File: config.mk
export PLATFORM = asap7
export DESIGN_NAME = alu_issue_stage_flat
export DESIGN_NICKNAME = d
export VERILOG_FILES = /design/src/rtl/alu_issue_if.sv /design/src/rtl/alu_issue_stage.sv /design/src/flat_wrapper.sv
export SDC_FILE = /design/constraint.sdc
export NUM_CORES = 1
export LEC_CHECK = 0
export ABC_AREA = 1
export BUFFER_PORTS_ARGS = -buffer_cell BUFx4_ASAP7_75t_R
export CAP_MARGIN = 20
export CORE_ASPECT_RATIO = 0.6
export CORE_MARGIN = 1
export CORE_UTILIZATION = 56
export CORNER = TC
export CTS_BUF_LIST = BUFx8_ASAP7_75t_R BUFx16f_ASAP7_75t_R
export CTS_CLUSTER_SIZE = 20
export DETAILED_ROUTE_END_ITERATION = 10
export MAX_ROUTING_LAYER = M5
export PLACE_DENSITY = 0.8
export SLEW_MARGIN = 0
export SYNTH_ARGS = -nofsm -noshare
export SYNTH_HDL_FRONTEND = slang
export SYNTH_SLANG_ARGS = --single-unit
File: constraint.sdc
# times in ps, capacitances in fF
create_clock -name clk -period 612 [get_ports clk]
set_input_delay 183.6 -clock clk [delete_from_list [all_inputs] [get_ports clk]]
set_output_delay 183.6 -clock clk [all_outputs]
set_load 5 [all_outputs]
File: src/rtl/alu_issue_if.sv
// Purpose: bundle of the decode->issue handshake, the operand bypass buses and the issue->ALU outputs.
// Latency: none. This file holds wiring only.
// Backpressure: dec_ready/iss_ready carry the valid/ready handshake on each side.
// Ports: master = decode/forwarding/ALU environment, slave = alu_issue_stage.
interface alu_issue_if #(
    parameter int XLEN      = 32,
    parameter int REG_IDX_W = 5
);
    // decode side
    logic                 dec_valid;
    logic                 dec_ready;
    logic [XLEN-1:0]      dec_pc;
    logic [REG_IDX_W-1:0] dec_rs1_idx;
    logic [REG_IDX_W-1:0] dec_rs2_idx;
    logic [XLEN-1:0]      dec_rs1_data;
    logic [XLEN-1:0]      dec_rs2_data;
    logic [XLEN-1:0]      dec_imm;
    logic [2:0]           dec_funct3;
    logic                 dec_funct7_5;
    logic                 dec_op_imm;
    logic                 dec_force_add;
    logic                 dec_a_pc;
    logic [REG_IDX_W-1:0] dec_rd;
    logic                 dec_reg_write;
    logic                 flush;

    // result bypass from EX/MEM and MEM/WB
    logic                 ex_fwd_en;
    logic [REG_IDX_W-1:0] ex_fwd_rd;
    logic [XLEN-1:0]      ex_fwd_data;
    logic                 wb_fwd_en;
    logic [REG_IDX_W-1:0] wb_fwd_rd;
    logic [XLEN-1:0]      wb_fwd_data;

    // issue side
    logic                 iss_valid;
    logic                 iss_ready;
    logic [XLEN-1:0]      alu_a;
    logic [XLEN-1:0]      alu_b;
    logic [3:0]           alu_control;
    logic [XLEN-1:0]      iss_rs2_val;
    logic [REG_IDX_W-1:0] iss_rd;
    logic                 iss_reg_write;

    modport master (
        output dec_valid, dec_pc, dec_rs1_idx, dec_rs2_idx, dec_rs1_data, dec_rs2_data,
               dec_imm, dec_funct3, dec_funct7_5, dec_op_imm, dec_force_add, dec_a_pc,
               dec_rd, dec_reg_write, flush,
               ex_fwd_en, ex_fwd_rd, ex_fwd_data, wb_fwd_en, wb_fwd_rd, wb_fwd_data,
               iss_ready,
        input  dec_ready, iss_valid, alu_a, alu_b, alu_control, iss_rs2_val, iss_rd,
               iss_reg_write
    );

    modport slave (
        input  dec_valid, dec_pc, dec_rs1_idx, dec_rs2_idx, dec_rs1_data, dec_rs2_data,
               dec_imm, dec_funct3, dec_funct7_5, dec_op_imm, dec_force_add, dec_a_pc,
               dec_rd, dec_reg_write, flush,
               ex_fwd_en, ex_fwd_rd, ex_fwd_data, wb_fwd_en, wb_fwd_rd, wb_fwd_data,
               iss_ready,
        output dec_ready, iss_valid, alu_a, alu_b, alu_control, iss_rs2_val, iss_rd,
               iss_reg_write
    );
endinterface

File: src/rtl/alu_issue_stage.sv
// Purpose: ID->EX register stage feeding the ALU: holds one instruction, forwards results, builds operands and control.
// Latency: 1 cycle from decode accept to valid ALU inputs, full throughput.
// Backpressure: dec_ready = !iss_valid | iss_ready; while stalled the held instruction stays put and its data keeps refreshing from WB.
// Ports: clk, rst_n (synchronous, active low), io (alu_issue_if.slave: decode bus, flush, EX/WB bypass, issue/ALU outputs).
module alu_issue_stage #(
    parameter int XLEN      = 32,
    parameter int REG_IDX_W = 5
) (
    input  logic        clk,
    input  logic        rst_n,
    alu_issue_if.slave  io
);

    typedef struct packed {
        logic [XLEN-1:0]      pc;
        logic [XLEN-1:0]      rs1_data;
        logic [XLEN-1:0]      rs2_data;
        logic [XLEN-1:0]      imm;
        logic [REG_IDX_W-1:0] rs1_idx;
        logic [REG_IDX_W-1:0] rs2_idx;
        logic [REG_IDX_W-1:0] rd;
        logic [2:0]           funct3;
        logic                 funct7_5;
        logic                 op_imm;
        logic                 force_add;
        logic                 a_pc;
        logic                 reg_write;
    } hdr_t;

    hdr_t held_q;
    hdr_t held_d;
    logic valid_q;
    logic valid_d;
    logic dec_ready;
    logic accept;

    // A bypass source only matches a real register; x0 is never forwarded.
    function automatic logic fwd_match(
        input logic                 en,
        input logic [REG_IDX_W-1:0] rd,
        input logic [REG_IDX_W-1:0] idx
    );
        return en && (rd == idx) && (idx != '0);
    endfunction

    assign dec_ready    = !valid_q || io.iss_ready;
    assign accept       = io.dec_valid && dec_ready && !io.flush;
    assign io.dec_ready = dec_ready;

    // Next-state for the held instruction.
    always_comb begin
        held_d  = held_q;
        valid_d = valid_q;

        if (io.flush) begin
            valid_d = 1'b0;
        end else if (accept) begin
            valid_d            = 1'b1;
            held_d.pc          = io.dec_pc;
            held_d.rs1_idx     = io.dec_rs1_idx;
            held_d.rs2_idx     = io.dec_rs2_idx;
            held_d.imm         = io.dec_imm;
            held_d.funct3      = io.dec_funct3;
            held_d.funct7_5    = io.dec_funct7_5;
            held_d.op_imm      = io.dec_op_imm;
            held_d.force_add   = io.dec_force_add;
            held_d.a_pc        = io.dec_a_pc;
            held_d.rd          = io.dec_rd;
            held_d.reg_write   = io.dec_reg_write;
            // The regfile read happened before the WB write landed, so take the
            // WB value directly. EX is not captured: it is still live next cycle
            // and gets picked up by the output mux.
            held_d.rs1_data = fwd_match(io.wb_fwd_en, io.wb_fwd_rd, io.dec_rs1_idx)
                            ? io.wb_fwd_data : io.dec_rs1_data;
            held_d.rs2_data = fwd_match(io.wb_fwd_en, io.wb_fwd_rd, io.dec_rs2_idx)
                            ? io.wb_fwd_data : io.dec_rs2_data;
        end else if (valid_q && io.iss_ready) begin
            valid_d = 1'b0;
        end else if (valid_q) begin
            // Stalled: a WB result retiring now would otherwise be lost once it
            // leaves the bypass bus, so fold it into the held copy.
            if (fwd_match(io.wb_fwd_en, io.wb_fwd_rd, held_q.rs1_idx)) begin
                held_d.rs1_data = io.wb_fwd_data;
            end
            if (fwd_match(io.wb_fwd_en, io.wb_fwd_rd, held_q.rs2_idx)) begin
                held_d.rs2_data = io.wb_fwd_data;
            end
        end
    end

    always_ff @(posedge clk) begin
        if (!rst_n) begin
            valid_q <= 1'b0;
            held_q  <= '0;
        end else begin
            valid_q <= valid_d;
            held_q  <= held_d;
        end
    end

    // Operand forwarding and ALU control, all combinational from held state.
    logic [XLEN-1:0] rs1_fwd;
    logic [XLEN-1:0] rs2_fwd;
    logic            f7;

    always_comb begin
        rs1_fwd = held_q.rs1_data;
        if (fwd_match(io.ex_fwd_en, io.ex_fwd_rd, held_q.rs1_idx)) begin
            rs1_fwd = io.ex_fwd_data;
        end else if (fwd_match(io.wb_fwd_en, io.wb_fwd_rd, held_q.rs1_idx)) begin
            rs1_fwd = io.wb_fwd_data;
        end

        rs2_fwd = held_q.rs2_data;
        if (fwd_match(io.ex_fwd_en, io.ex_fwd_rd, held_q.rs2_idx)) begin
            rs2_fwd = io.ex_fwd_data;
        end else if (fwd_match(io.wb_fwd_en, io.wb_fwd_rd, held_q.rs2_idx)) begin
            rs2_fwd = io.wb_fwd_data;
        end

        // For OP-IMM bit 30 is part of the immediate except on SRAI, so only
        // funct3=101 may turn it into the alternate-op flag.
        f7 = held_q.op_imm ? ((held_q.funct3 == 3'b101) && held_q.funct7_5)
                           : held_q.funct7_5;
    end

    assign io.iss_valid     = valid_q;
    assign io.alu_a         = held_q.a_pc ? held_q.pc : rs1_fwd;
    assign io.alu_b         = (held_q.op_imm || held_q.force_add) ? held_q.imm : rs2_fwd;
    assign io.alu_control   = held_q.force_add ? 4'b0000
                                               : {f7 | held_q.funct3[1], held_q.funct3};
    assign io.iss_rs2_val   = rs2_fwd;
    assign io.iss_rd        = held_q.rd;
    assign io.iss_reg_write = held_q.reg_write && valid_q;

endmodule

File: src/flat_wrapper.sv
// flat-port wrapper written by rule: the top's interface ports become plain ports
module alu_issue_stage_flat 
#(
    parameter int XLEN      = 32,
    parameter int REG_IDX_W = 5
)
  (clk, rst_n, io_dec_valid, io_dec_pc, io_dec_rs1_idx, io_dec_rs2_idx, io_dec_rs1_data, io_dec_rs2_data, io_dec_imm, io_dec_funct3, io_dec_funct7_5, io_dec_op_imm, io_dec_force_add, io_dec_a_pc, io_dec_rd, io_dec_reg_write, io_flush, io_ex_fwd_en, io_ex_fwd_rd, io_ex_fwd_data, io_wb_fwd_en, io_wb_fwd_rd, io_wb_fwd_data, io_iss_ready, io_dec_ready, io_iss_valid, io_alu_a, io_alu_b, io_alu_control, io_iss_rs2_val, io_iss_rd, io_iss_reg_write);
  alu_issue_if #(.XLEN(XLEN), .REG_IDX_W(REG_IDX_W)) io_i ();
  input  logic clk;
  input  logic rst_n;
  input wire logic [$bits(io_i.dec_valid)-1:0] io_dec_valid;
  input wire logic [$bits(io_i.dec_pc)-1:0] io_dec_pc;
  input wire logic [$bits(io_i.dec_rs1_idx)-1:0] io_dec_rs1_idx;
  input wire logic [$bits(io_i.dec_rs2_idx)-1:0] io_dec_rs2_idx;
  input wire logic [$bits(io_i.dec_rs1_data)-1:0] io_dec_rs1_data;
  input wire logic [$bits(io_i.dec_rs2_data)-1:0] io_dec_rs2_data;
  input wire logic [$bits(io_i.dec_imm)-1:0] io_dec_imm;
  input wire logic [$bits(io_i.dec_funct3)-1:0] io_dec_funct3;
  input wire logic [$bits(io_i.dec_funct7_5)-1:0] io_dec_funct7_5;
  input wire logic [$bits(io_i.dec_op_imm)-1:0] io_dec_op_imm;
  input wire logic [$bits(io_i.dec_force_add)-1:0] io_dec_force_add;
  input wire logic [$bits(io_i.dec_a_pc)-1:0] io_dec_a_pc;
  input wire logic [$bits(io_i.dec_rd)-1:0] io_dec_rd;
  input wire logic [$bits(io_i.dec_reg_write)-1:0] io_dec_reg_write;
  input wire logic [$bits(io_i.flush)-1:0] io_flush;
  input wire logic [$bits(io_i.ex_fwd_en)-1:0] io_ex_fwd_en;
  input wire logic [$bits(io_i.ex_fwd_rd)-1:0] io_ex_fwd_rd;
  input wire logic [$bits(io_i.ex_fwd_data)-1:0] io_ex_fwd_data;
  input wire logic [$bits(io_i.wb_fwd_en)-1:0] io_wb_fwd_en;
  input wire logic [$bits(io_i.wb_fwd_rd)-1:0] io_wb_fwd_rd;
  input wire logic [$bits(io_i.wb_fwd_data)-1:0] io_wb_fwd_data;
  input wire logic [$bits(io_i.iss_ready)-1:0] io_iss_ready;
  output wire logic [$bits(io_i.dec_ready)-1:0] io_dec_ready;
  output wire logic [$bits(io_i.iss_valid)-1:0] io_iss_valid;
  output wire logic [$bits(io_i.alu_a)-1:0] io_alu_a;
  output wire logic [$bits(io_i.alu_b)-1:0] io_alu_b;
  output wire logic [$bits(io_i.alu_control)-1:0] io_alu_control;
  output wire logic [$bits(io_i.iss_rs2_val)-1:0] io_iss_rs2_val;
  output wire logic [$bits(io_i.iss_rd)-1:0] io_iss_rd;
  output wire logic [$bits(io_i.iss_reg_write)-1:0] io_iss_reg_write;
  assign io_i.dec_valid = io_dec_valid;
  assign io_i.dec_pc = io_dec_pc;
  assign io_i.dec_rs1_idx = io_dec_rs1_idx;
  assign io_i.dec_rs2_idx = io_dec_rs2_idx;
  assign io_i.dec_rs1_data = io_dec_rs1_data;
  assign io_i.dec_rs2_data = io_dec_rs2_data;
  assign io_i.dec_imm = io_dec_imm;
  assign io_i.dec_funct3 = io_dec_funct3;
  assign io_i.dec_funct7_5 = io_dec_funct7_5;
  assign io_i.dec_op_imm = io_dec_op_imm;
  assign io_i.dec_force_add = io_dec_force_add;
  assign io_i.dec_a_pc = io_dec_a_pc;
  assign io_i.dec_rd = io_dec_rd;
  assign io_i.dec_reg_write = io_dec_reg_write;
  assign io_i.flush = io_flush;
  assign io_i.ex_fwd_en = io_ex_fwd_en;
  assign io_i.ex_fwd_rd = io_ex_fwd_rd;
  assign io_i.ex_fwd_data = io_ex_fwd_data;
  assign io_i.wb_fwd_en = io_wb_fwd_en;
  assign io_i.wb_fwd_rd = io_wb_fwd_rd;
  assign io_i.wb_fwd_data = io_wb_fwd_data;
  assign io_i.iss_ready = io_iss_ready;
  assign io_dec_ready = io_i.dec_ready;
  assign io_iss_valid = io_i.iss_valid;
  assign io_alu_a = io_i.alu_a;
  assign io_alu_b = io_i.alu_b;
  assign io_alu_control = io_i.alu_control;
  assign io_iss_rs2_val = io_i.iss_rs2_val;
  assign io_iss_rd = io_i.iss_rd;
  assign io_iss_reg_write = io_i.iss_reg_write;
  alu_issue_stage #(.XLEN(XLEN), .REG_IDX_W(REG_IDX_W)) u_core (.clk(clk), .rst_n(rst_n), .io(io_i));
endmodule
; After elaboration in Yosys (flattened, before gate mapping)
; Cells that the tools add are included.
[word_totals]
mem_count = 0
latch_bits = 0
ram_bits = 0
wordCells = 70
romBits = 0
regBits = 152
out_inout_bits = 108
inputBits = 232
[op_classes]
n_bitwise = 3
n_div = 0
mux = 15
reduce_logical = 30
magnitude_cmp = 0
n_addsub = 0
n_eq_ne = 8
mul = 0
shifts = 0
[ops]
columns = cell, count
row1 = 32-bit two-way mux, 8
row2 = 64-bit two-way mux, 3
row3 = 5-bit equality test, 6
row4 = 5-bit nonzero test, 4
row5 = 1-bit logical AND, 17
row6 = 4-bit two-way mux, 1
row7 = 2-bit nonzero test, 2
row8 = 3-bit equality test (second input constant), 1
row9 = 1-bit two-way mux, 3
row10 = 3-bit AND reduction, 1
row11 = 1-bit zero test, 2
row12 = 1-bit logical OR, 2
row13 = 2-bit by 1-bit != test with 1-bit output (second input constant), 1
row14 = 1-bit inverter, 2
row15 = 2-bit AND reduction, 1
row16 = 2-bit OR reduction, 1
row17 = 1-bit OR, 1

; Longest topological paths before layout
[logic_depth]
depth_word = 7
ltp_mapped = 10
depth_no_buf = 9

; Least setup slack after synthesis
; Ideal clock, no wire load.
[synth_timing]
kind = input-to-output
from = input port io_wb_fwd_rd[2]
to = output port io_alu_a[10]
path_stages = 10
t_arrival_ps = 388.9
setup_slack_ps = 39.5
required_time_ps = 428.4
n_path_buf = 2
path_cell_list = BUFx6f > XOR2x1 > NAND2x2 > INVx2 > NAND2x2 > BUFx3 > OAI21x1 > NAND2x1 > NOR2x1 > OAI21x1
[synth_via]
elab_chain_len = 6
[synth_rtl]
columns = item, line
row1 = "start, declared", flat_wrapper.sv:30  ; input wire logic [$bits(io_i.wb_fwd_rd)-1:0] io_wb_fwd_rd;
row2 = 5-bit equality test, alu_issue_stage.sv:43  ; return en && (rd == idx) && (idx != '0);
row3 = 1-bit logical AND (2 in series), alu_issue_stage.sv:43
row4 = 32-bit two-way mux, alu_issue_stage.sv:110  ; end else if (fwd_match(io.wb_fwd_en, io.wb_fwd_rd, held_q.rs1_idx)) begin
row5 = 32-bit two-way mux, alu_issue_stage.sv:108  ; if (fwd_match(io.ex_fwd_en, io.ex_fwd_rd, held_q.rs1_idx)) begin
row6 = 32-bit two-way mux, alu_issue_stage.sv:128  ; assign io.alu_a = held_q.a_pc ? held_q.pc : rs1_fwd;
row7 = "end, declared", flat_wrapper.sv:35  ; output wire logic [$bits(io_i.alu_a)-1:0] io_alu_a;
; Every way passes these cells.

; Worst setup path after layout
[layout_timing]
from = input port io_wb_fwd_rd[1]
to = output port io_alu_a[11]
; The elaborated chain is that of the path after synthesis.

==> metrics.csv <==
stage;metric;value;unit
grt;grt_use_m3;28.6;%
sta;grt_setup_unrepaired;true;
pwr;pwr-share-seq;29.5;%
grt;overflow;0;
layout;layout_common_cells;BUFx4, AOI21x1, INVx1, OAI21x1, NAND2x1;
grt;grt_pass1_wl;8.36;mm
yosys;yosys_most_used_dff;DFFHQNx1;
clock_tree;clock_sinks;152;
layout;mostFrequentLayoutCell;BUFx4;
status;status;finished clean;
critical_path;path_cells;BUFx4f, XOR2x2, NAND2x2, NOR2x2, BUFx6f, NAND3x2, NAND2x1, NOR2x1, OAI21x1, BUFx4f;
place;gp_congestion;0.674;
sta;timing.final.crit_share;99.7;%
layout;final_area;249;µm²
yosys;syn_area;192;µm²
clock_tree;cts_tree;done;
critical_path;required;428;ps
yosys;synth_xor_area_share;1.95;%
yosys;avgSynthCellArea;0.118;µm²
yosys;syn_nets;1857;
pwr;powerDensity;4610;mW/mm²
layout;finalNetCount;2242;
layout;final.fill_count;1650;
critical_path;cp-startpoint;io_wb_fwd_rd[1];
layout;utilization;74.5;%
pwr;p_int;0.728;mW
layout;antenna_cells;0;
critical_path;crit_fanout;8;
place;place_area;230;µm²
run;maxCapViolCount;0;
grt;grtUsagem4;7.09;%
critical_path;worst_path_largest_cell_delay;39;ps
place;dp.final_hpwl;4.24;mm
sta;relSlewSlack;29.7;%
pwr;peakVddDrop;2.26;mV
clock_tree;clock_path_buffers;2;
floorplan;core_area;334;µm²
critical_path;critPathKind;input port to output port;
pwr;p_leak;243;nW
grt;m2_usage;38.3;%
yosys;synth_compound_area_share;36.9;%
yosys;synth_cells;1625;
pwr;p_comb_share;38.0;%
critical_path;end_kind;output port;
hold_path;worstHoldStart;u_core.held_q[66]$_SDFFE_PN0P_;
grt;grtUsageTotal;20.7;%
clock_tree;cts_made_buffers;17;
route;drc_errors;0;
critical_path;r2r_slack;278;ps
clock_tree;insertion_delay;82;ps
critical_path;timing.rr.start;u_core.io.iss_valid$_SDFFE_PP0P_;
sta;finalHoldViolCount;0;
route;post_drt_wl_per_cell;2.71;µm
yosys;yosys_warnings;1;
hold_path;hp-class;flop to flop;
critical_path;crit_path_start_kind;input port;
route;routed_wl;5.77;mm
critical_path;cpMostUsedCell;BUFx4f;
critical_path;cp.arrival;427;ps
clock_tree;path_clk_slew;14;ps
critical_path;ff2ff_path_depth;6;
sta;fin_crit;610;ps
yosys;synth.distinct_cells;35;
yosys;synth_comb_area_leader;compound AO/OA/AOI/OAI gates;
floorplan;initial_utilization;57.3;%
yosys;synth_top_cell_by_area;DFFHQNx1;
grt;grt_busiest_layer;M2;
pwr;switching_share;36.5;%
yosys;synthSimpleGateAreaFrac;26.0;%
grt;grt_pass1_vias;14800;
sta;fmax;1640;MHz
sta;drv_slew;0;
floorplan;io-pin-count;340;
pwr;p_sw;0.419;mW
floorplan;die_height;16.3;µm
route;viasPerCell;7.71;
sta;clock_skew;7.45;ps
layout;area_delta_synth_final;29.9;%
sta;setup_violations;0;
sta;worstMarginPinSlew;225;ps
critical_path;path_delay_family;simple AND/OR/NAND/NOR gates;
critical_path;crit_cells;10;
clock_tree;ctsHtreeMaxLevel;4;
layout;drive_above_1_share;41.2;%
critical_path;cp.buffers_inverters;3;
yosys;seq_area_frac_synth;23.1;%
floorplan;dieArea;423;µm²
yosys;synth_top_area_share;23.1;%
route;dr.pass1.iters;4;
pwr;clkPwrFrac;32.5;%
sta;fin_ws;1.68;ps
route;ant_nets;0;
hold_path;hold_depth;2;
route;vias;16400;
route;drtIter0Drc;305;
yosys;synth-seq-cells;152;
yosys;async_flop_share;0;%
critical_path;critical_path.slowest_cell;BUFx6f;
place;port_buffers;339;
grt;grt_max_degree;84;
clock_tree;ctsHoldBuffers;0;
floorplan;fp-row-count;52;
floorplan;die_x;25.9;µm
place;post-place-ws;-7.26;ps
yosys;synth_fa_ha_area_share;0;%
yosys;synth.area.top_cells;DFFHQNx1, AOI21x1, OAI21x1;
clock_tree;ctsRootBufferMaster;BUFx8;
-- worst paths after layout --
path                                                  endpoint
worst max-delay path                              io_alu_a[11]
worst min-delay path            u_core.held_q[66]$_SDFFE_PN0P_
worst max register to register  u_core.held_q[32]$_SDFFE_PN0P_
worst min register to register  u_core.held_q[66]$_SDFFE_PN0P_
-- metal layers --
layer  wire, µm  vias up
M6            0        0
M1            -     6086
M3         2530     1318
M4          890      253
M7            0        -
M5          230        0
M2         2120     8743
-- per-stage QoR --
| stage | total power [mW] | cells | hold WS, ps | setup TNS [ps] |
|---|---|---|---|---|
| floorplan | 0.618 | 1625 | 64.4 | 0 |
| global placement | 0.747 | 2051 | 65.6 | -73.3 |
| detailed placement | 0.750 | 2051 | 65.9 | -147 |
| CTS | 1.12 | 2092 | 66.1 | -24.2 |
| global route | 1.17 | 2127 | 67.9 | -26.8 |
| finish | 1.15 | 2127 | 66.0 | 0 |
-- Yosys cell counts (2+ instances only) --
master    instances
AO21x1           70
NOR3x1           33
AND2x2            4
NOR2x2            5
BUFx6f            9
OA211x2          75
AOI22x1           4
NAND2x2          33
BUFx4             2
XNOR2x2           6
XOR2x1            2
NAND2x1         190
INVx2             6
OAI21x1         197
OR3x1             2
BUFx4f            6
OR2x2            64
NAND3x2           2
AOI21x1         232
DFFHQNx1        152
BUFx3            32
OA21x2           50
INVx1           217
NOR2x1           49
BUFx12f           6
BUFx2            88
XOR2x2           14
NAND3x1          68
-- power by group through the flow --
stage / registers, mW / clock network, mW / logic (mW)
finish: 0.338 / 0.373 / 0.436
global route: 0.339 / 0.384 / 0.449
CTS: 0.338 / 0.373 / 0.412
detailed placement: 0.346 / 0 / 0.404
global placement: 0.346 / 0 / 0.401
floorplan: 0.343 / 0 / 0.275
-- cell families (layout without fill, tap and decap cells) --
logic type / Yosys count / in the layout
AOI/OAI and AO/OA: 629 / 629
and+or+nand+nor: 453 / 453
buffers and inverters: 368 / 766
DFF: 152 / 152
xor gates and xnor gates: 23 / 23
-- sequential cells by signal (all words and copies together) (netlist names) --
name and count:
u_core.held_q 146, u_core.io.iss_rd 5, u_core.io.iss_valid 1
-- final cells by class --
class / count / area, µm² / share of cell area (%)
clock buffers: 18 / 5.63 / 2.26
clock inverters: 14 / 2.43 / 0.978
inverters: 225 / 10.1 / 4.05
multi-input cells: 1105 / 127 / 51.0
flip-flops and latches: 152 / 44.3 / 17.8
well taps: 104 / 3.03 / 1.22
repair buffers: 509 / 56.4 / 22.7
-- tightest hold or removal path: cells and delay by family (launching register included) --
family	cells	cell delay, ps
AO/OA/AOI/OAI	2	29
flip-flops	1	50
-- timing repair --
item                                    4_1_cts  5_1_grt
gates resized for setup                      46      116
setup buffers                                 6       26
pin swaps                                    13       59
cloned                                        3        9
endpoints found under the setup margin       51       91
Power figures use the tool's default switching activity.
